[src/rtl/data_mem_access_unit.sv]
// -----------------------------------------------------------------------------
// data_mem_access_unit
//
// Load/store responder between the execute stage and the data-memory bus.
// Accepts a 4-bit memory-op code, runs one req/ack transaction at a time,
// steers store bytes onto their lanes with matching byte enables, and
// sign/zero-extends load results. Holds the core stalled while busy.
//
// Optional feature macro: LSU_MISALIGN_TRAP_EN
//   defined   : misaligned halfword/word accesses skip the bus and pulse
//               `misaligned` in DONE.
//   undefined : `misaligned` is tied 0; low address bits are simply ignored.
//
// Parameters
//   TIMEOUT     cycles to wait for bus_ack in REQ before aborting.
//
// Ports
//   clk, reset              clock, asynchronous active-high reset
//   mem_write   [3:0]       op: 0 none,1 SW,2 SH,3 SB,4 LW,5 LH,6 LB,7 LBU,8 LHU
//   alu_result  [31:0]      byte address
//   write_data  [31:0]      store data
//   read_data   [31:0]      extended load result (valid in DONE, then held)
//   stall                   pipeline hold (combinational)
//   bus_err                 one-cycle pulse in DONE after a timeout
//   misaligned              one-cycle pulse in DONE on a trapped access
//   bus_req/we/addr/wdata/be  data-memory bus request side
//   bus_rdata, bus_ack      data-memory bus response side
// -----------------------------------------------------------------------------
module data_mem_access_unit #(
  parameter int TIMEOUT = 255
) (
  input  logic        clk,
  input  logic        reset,
  input  logic [3:0]  mem_write,
  input  logic [31:0] alu_result,
  input  logic [31:0] write_data,
  output logic [31:0] read_data,
  output logic        stall,
  output logic        bus_err,
  output logic        misaligned,
  output logic        bus_req,
  output logic        bus_we,
  output logic [31:0] bus_addr,
  output logic [31:0] bus_wdata,
  output logic [3:0]  bus_be,
  input  logic [31:0] bus_rdata,
  input  logic        bus_ack
);

  localparam int CW = $clog2(TIMEOUT + 1);
  // Last REQ cycle before abort: the counter holds TIMEOUT-1 during it.
  localparam logic [CW-1:0] TIMEOUT_LAST = CW'(TIMEOUT - 1);

  localparam logic [3:0] OP_SW  = 4'd1;
  localparam logic [3:0] OP_SH  = 4'd2;
  localparam logic [3:0] OP_SB  = 4'd3;
  localparam logic [3:0] OP_LW  = 4'd4;
  localparam logic [3:0] OP_LH  = 4'd5;
  localparam logic [3:0] OP_LB  = 4'd6;
  localparam logic [3:0] OP_LBU = 4'd7;
  localparam logic [3:0] OP_LHU = 4'd8;

  typedef enum logic [1:0] {S_IDLE, S_REQ, S_DONE} state_t;

  state_t        state, state_d;
  logic [3:0]    op_q;
  logic [31:0]   addr_q;
  logic [CW-1:0] cnt;

  // Decode of the op currently presented by the execute stage.
  logic        valid_in;
  logic        we_in;
  logic [3:0]  be_in;
  logic [31:0] wdata_in;
  logic        mis_in;

  // NOTE: every combinational output gets a default before the case so no
  // path leaves it unassigned, which would otherwise infer a latch.
  always_comb begin
    valid_in = 1'b0;
    we_in    = 1'b0;
    be_in    = 4'b0000;
    wdata_in = write_data;
    unique case (mem_write)
      OP_SW, OP_LW: begin
        valid_in = 1'b1;
        be_in    = 4'b1111;
      end
      OP_SH, OP_LH, OP_LHU: begin
        valid_in = 1'b1;
        be_in    = alu_result[1] ? 4'b1100 : 4'b0011;
        wdata_in = {2{write_data[15:0]}};
      end
      OP_SB, OP_LB, OP_LBU: begin
        valid_in = 1'b1;
        be_in    = 4'b0001 << alu_result[1:0];
        wdata_in = {4{write_data[7:0]}};
      end
      default: ;
    endcase
    we_in = (mem_write == OP_SW) || (mem_write == OP_SH) || (mem_write == OP_SB);
    // Loads carry no store data on the bus lanes of interest; keep raw value.
    if (!we_in) wdata_in = write_data;
  end

`ifdef LSU_MISALIGN_TRAP_EN
  always_comb begin
    mis_in = 1'b0;
    unique case (mem_write)
      OP_SW, OP_LW:         mis_in = (alu_result[1:0] != 2'b00);
      OP_SH, OP_LH, OP_LHU: mis_in = alu_result[0];
      default: ;
    endcase
  end
`else
  assign mis_in = 1'b0;
`endif

  // Load extraction from the returned word using the latched address/op.
  logic [31:0] rdata_shifted;
  logic [15:0] rdata_half;
  logic [31:0] load_ext;

  assign rdata_shifted = bus_rdata >> {addr_q[1:0], 3'b000};
  assign rdata_half    = addr_q[1] ? bus_rdata[31:16] : bus_rdata[15:0];

  always_comb begin
    load_ext = bus_rdata;
    unique case (op_q)
      OP_LH:   load_ext = {{16{rdata_half[15]}}, rdata_half};
      OP_LHU:  load_ext = {16'h0000, rdata_half};
      OP_LB:   load_ext = {{24{rdata_shifted[7]}}, rdata_shifted[7:0]};
      OP_LBU:  load_ext = {24'h000000, rdata_shifted[7:0]};
      default: load_ext = bus_rdata;
    endcase
  end

  wire timeout_hit = (cnt == TIMEOUT_LAST);

  always_comb begin
    state_d = state;
    unique case (state)
      S_IDLE: if (valid_in) state_d = mis_in ? S_DONE : S_REQ;
      S_REQ:  if (bus_ack || timeout_hit) state_d = S_DONE;
      S_DONE: state_d = S_IDLE;
      default: state_d = S_IDLE;
    endcase
  end

  // NOTE: state registers use non-blocking assignments so every flop samples
  // pre-edge values regardless of statement order.
  always_ff @(posedge clk or posedge reset) begin
    if (reset) state <= S_IDLE;
    else       state <= state_d;
  end

  always_ff @(posedge clk or posedge reset) begin
    if (reset) begin
      op_q      <= 4'd0;
      addr_q    <= 32'd0;
      cnt       <= '0;
      bus_we    <= 1'b0;
      bus_be    <= 4'b0000;
      bus_wdata <= 32'd0;
      read_data <= 32'd0;
      bus_err   <= 1'b0;
    end else begin
      bus_err <= 1'b0;
      unique case (state)
        S_IDLE: begin
          cnt <= '0;
          if (valid_in) begin
            op_q      <= mem_write;
            addr_q    <= alu_result;
            bus_we    <= we_in;
            bus_be    <= be_in;
            bus_wdata <= wdata_in;
          end
        end
        S_REQ: begin
          cnt <= cnt + 1'b1;
          if (bus_ack) begin
            // Ack wins over a simultaneous timeout; stores keep read_data.
            if (!bus_we) read_data <= load_ext;
          end else if (timeout_hit) begin
            bus_err   <= 1'b1;
            read_data <= 32'd0;
          end
        end
        default: cnt <= '0;
      endcase
    end
  end

`ifdef LSU_MISALIGN_TRAP_EN
  logic misaligned_q;
  always_ff @(posedge clk or posedge reset) begin
    if (reset) misaligned_q <= 1'b0;
    else       misaligned_q <= (state == S_IDLE) && valid_in && mis_in;
  end
  assign misaligned = misaligned_q;
`else
  assign misaligned = 1'b0;
`endif

  // Decoded straight from state so reset drops the request asynchronously.
  assign bus_req  = (state == S_REQ);
  assign bus_addr = {addr_q[31:2], 2'b00};
  assign stall    = ((state == S_IDLE) && valid_in) || (state == S_REQ);

endmodule

[config.mk]
export PLATFORM = ihp-sg13g2
export DESIGN_NAME = data_mem_access_unit
export DESIGN_NICKNAME = d
export VERILOG_FILES = /design/src/rtl/data_mem_access_unit.sv
export SDC_FILE = /design/constraint.sdc
export NUM_CORES = 1
export LEC_CHECK = 0
export BUFFER_PORTS_ARGS = -buffer_cell sg13g2_buf_4
export CORE_ASPECT_RATIO = 0.75
export CORE_MARGIN = 20
export CORE_UTILIZATION = 46
export DETAILED_ROUTE_END_ITERATION = 8
export GPL_ROUTABILITY_DRIVEN = 0
export PLACE_DENSITY = 0.87
export SYNTH_ARGS = -nofsm -noshare
export SYNTH_HDL_FRONTEND = slang
export SYNTH_SLANG_ARGS = --single-unit
[constraint.sdc]
create_clock -name clk -period 2.54 [get_ports clk]
set_input_delay 0.254 -clock clk [delete_from_list [all_inputs] [get_ports clk]]
set_output_delay 0.254 -clock clk [all_outputs]
set_load 0.02 [all_outputs]
==> flow_metrics.tcl <==
set metrics [dict create \
    outcome "complete, but fails checks" \
    violations "max-fanout violations" \
    grt.total_usage_pct 9.92 \
    clock_latency_ns 0.36 \
    cts_made_buffers 49 \
    fin_crit_ns 1.81 \
    dpl.hpwl_um 20800 \
    synth_warnings 1 \
    routed_wl_um 26300 \
    cts_root_buf "buf_8" \
    grt-ovfl-total 0 \
    end_kind "primary output" \
    core_area_sq_um 21300 \
    cts_buffer_depth 3 \
    antenna_found_initial 0 \
    slew_headroom_pct 77.3 \
    min-delay-path-class "primary input to flop" \
    cp-start-kind "flop" \
    place_inst 716 \
    synth_top_flop_cell "dfrbpq_1" \
    grt_pass1_vias 5204 \
    netlist_area_sq_um 10100 \
    ios 208 \
    final_layout_size_suffix_gt1_share_pct 34.1 \
    vdd_drop_max_v 0.0141 \
    hold_ws_ns 0.0519 \
    htree_levels 5 \
    fp.dieH_um 168 \
    synth.distinct_cells 31 \
    rows 33 \
    vias 4983 \
    die_area_sq_um 35500 \
    slowest_stage "nand2_1" \
    hold_viol_final 0 \
    mostFrequentLayoutCells "buf_4, dfrbpq_1, mux2_1" \
    fmax_ghz 0.552 \
    clk_pin_slew_ns 0.02 \
    setup_violations 0 \
    final.setup.tns_ns 0 \
    ys_ff_latch 116 \
    drv_fanout 1 \
    syn_area_per_cell_sq_um 19.0 \
    cts_tree "done" \
    utilization_pct 67.7 \
    grt_pass1_wl_um 39900 \
    slowest_delay_ns 0.26 \
    finalNonFillerCells 777 \
    io_buffer_count 204 \
    cp.arrival_ns 1.56 \
    final_common_cell "buf_4" \
    p_per_area_nw_per_um2 636 \
    path_class "flop to primary output" \
    initial_core_util_pct 47.4 \
    worstPathCellList "nor2_1 > nand2_1 > buf_1 > buf_1 > nand2_1 > buf_4" \
    fp.dieW_um 211 \
    seq_area_frac_synth_pct 56.4 \
    p_total_mw 9.15 \
    wire_per_inst_um 33.9 \
    fin_nets 870 \
    cts_setup_buffers 0 \
    drt_iter0_drc 385 \
    crit_fanout 8 \
    postSynthCellCount 531 \
    syn2layout_area_growth_pct 42.7 \
    final_antenna_net_count 0 \
    clock_sinks 116 \
    grt_max_degree 17 \
    finalMaxSlewViolations 0 \
    ctsHoldBuffers 0 \
    diodes 0 \
    worst_pin_slew_ns 0.568 \
    rsz0062_at_grt "false" \
    tap_cells 0 \
    path_buf_inv 3 \
    max-cap-violations 0 \
    p_leak_nw 579 \
    post_drt_via_cell_ratio 6.41 \
    finalCritPeriodShare_pct 71.3 \
    final.setup_skew_ns 0.0118 \
    cp_top_family "simple AND/OR/NAND/NOR gates" \
    firstDrtPassIters 4 \
    required_ns 2.29 \
    drt_drc_violations_left 0 \
    cts_resized 0 \
]
==> cells in the mapped netlist (3+ instances only) <==
cell / number / area, sq um
buf_1: 57 / 414
xnor2_1: 4 / 58.1
buf_4: 9 / 131
xor2_1: 5 / 72.6
nand4_1: 16 / 174
nand3_1: 28 / 254
nand2_1: 56 / 406
dfrbpq_1: 116 / 5680
nor2b_1: 9 / 81.6
nor3_2: 5 / 81.6
a22oi_1: 53 / 575
nor4_2: 3 / 65.3
mux2_1: 61 / 1110
and2_1: 3 / 27.2
nand2b_1: 12 / 109
a221oi_1: 3 / 43.5
nor2_1: 18 / 131
nand3b_1: 6 / 76.2
o21ai_1: 15 / 136
a21oi_1: 18 / 163
inv_1: 14 / 76.2
buf_2: 6 / 54.4
==> per-layer routing <==
metal   vias up  wire length, um  GRT usage [%]
Metal1     2417                -              -
Metal2     2373            13300           24.6
Metal3      187            12000           15.9
Metal4        6              952          0.138
Metal5        -               52              0
==> layout make-up <==
cell class                 count  area (sq um)
fill                         930          6870
sequential                   116          5680
multi-input combinational    326          3680
timing repair buffer         256          3340
clock buffer                  49          1500
inverter                      15          83.5
clock inverter                12          65.3
tie                            3          21.8
==> worst paths after layout <==
| check | slack, ns | start | to | cells after the start |
|---|---|---|---|---|
| hold / removal | 0.05 | bus_ack | bus_err$_DFF_PP0_ | 2 |
| min in group asynchronous | 0.34 | reset | read_data[17]$_DFFE_PP0P_ | 3 |
| hold reg to reg | 0.31 | bus_be[2]$_DFFE_PP0P_ | bus_be[2]$_DFFE_PP0P_ | 2 |
| max in group asynchronous | 1.63 | reset | cnt[2]$_DFF_PP0_ | 5 |
| setup / recovery | 0.73 | state[0]$_DFFE_PP0P_ | stall | 6 |
| setup reg to reg | 0.93 | state[0]$_DFFE_PP0P_ | addr_q[18]$_DFFE_PP0P_ | 6 |
==> through the flow <==
step           worst slack, ns  cell area [sq um]
2_1_floorplan           0.0894              10100
3_3_place_gp             0.828              12800
3_5_place_dp             0.712              12800
4_1_cts                  0.722              14400
5_1_grt                  0.628              14400
6_report                 0.729              14400
==> worst reg2reg max path: cells and delay by family, from the launching register on <==
| kind | cells | stage delay, ns |
|---|---|---|
| and+or+nand+nor | 2 | 0.45 |
| muxes | 1 | 0.19 |
| DFF | 1 | 0.23 |
| buffers and inverters | 3 | 0.62 |
==> registers in the layout, summed over array words and instances (netlist names) <==
name       flops
bus_err        1
cnt            8
bus_we         1
read_data     32
addr_q        32
state          2
bus_be         4
op_q           4
bus_wdata     32
==> where the power goes <==
group	switching, mW	internal (mW)	total (mW)
Sequential	0.349	3.58	3.93
Clock	0.741	1.88	2.62
Combinational	1.29	1.31	2.60
Total	2.38	6.76	9.15
==> logic make-up after synthesis <==
kind of cell / after synthesis / share of synthesized area [%]
AND/OR/NAND/NOR: 167 / 15.1
flip-flops: 116 / 56.4
AO/OA/AOI/OAI: 89 / 9.11
buffers and inverters: 88 / 7.00
multiplexers: 61 / 11.0
XOR/XNOR: 9 / 1.30
other: 1 / 0.0720
Note: power is estimated with default switching activity, not from simulation.
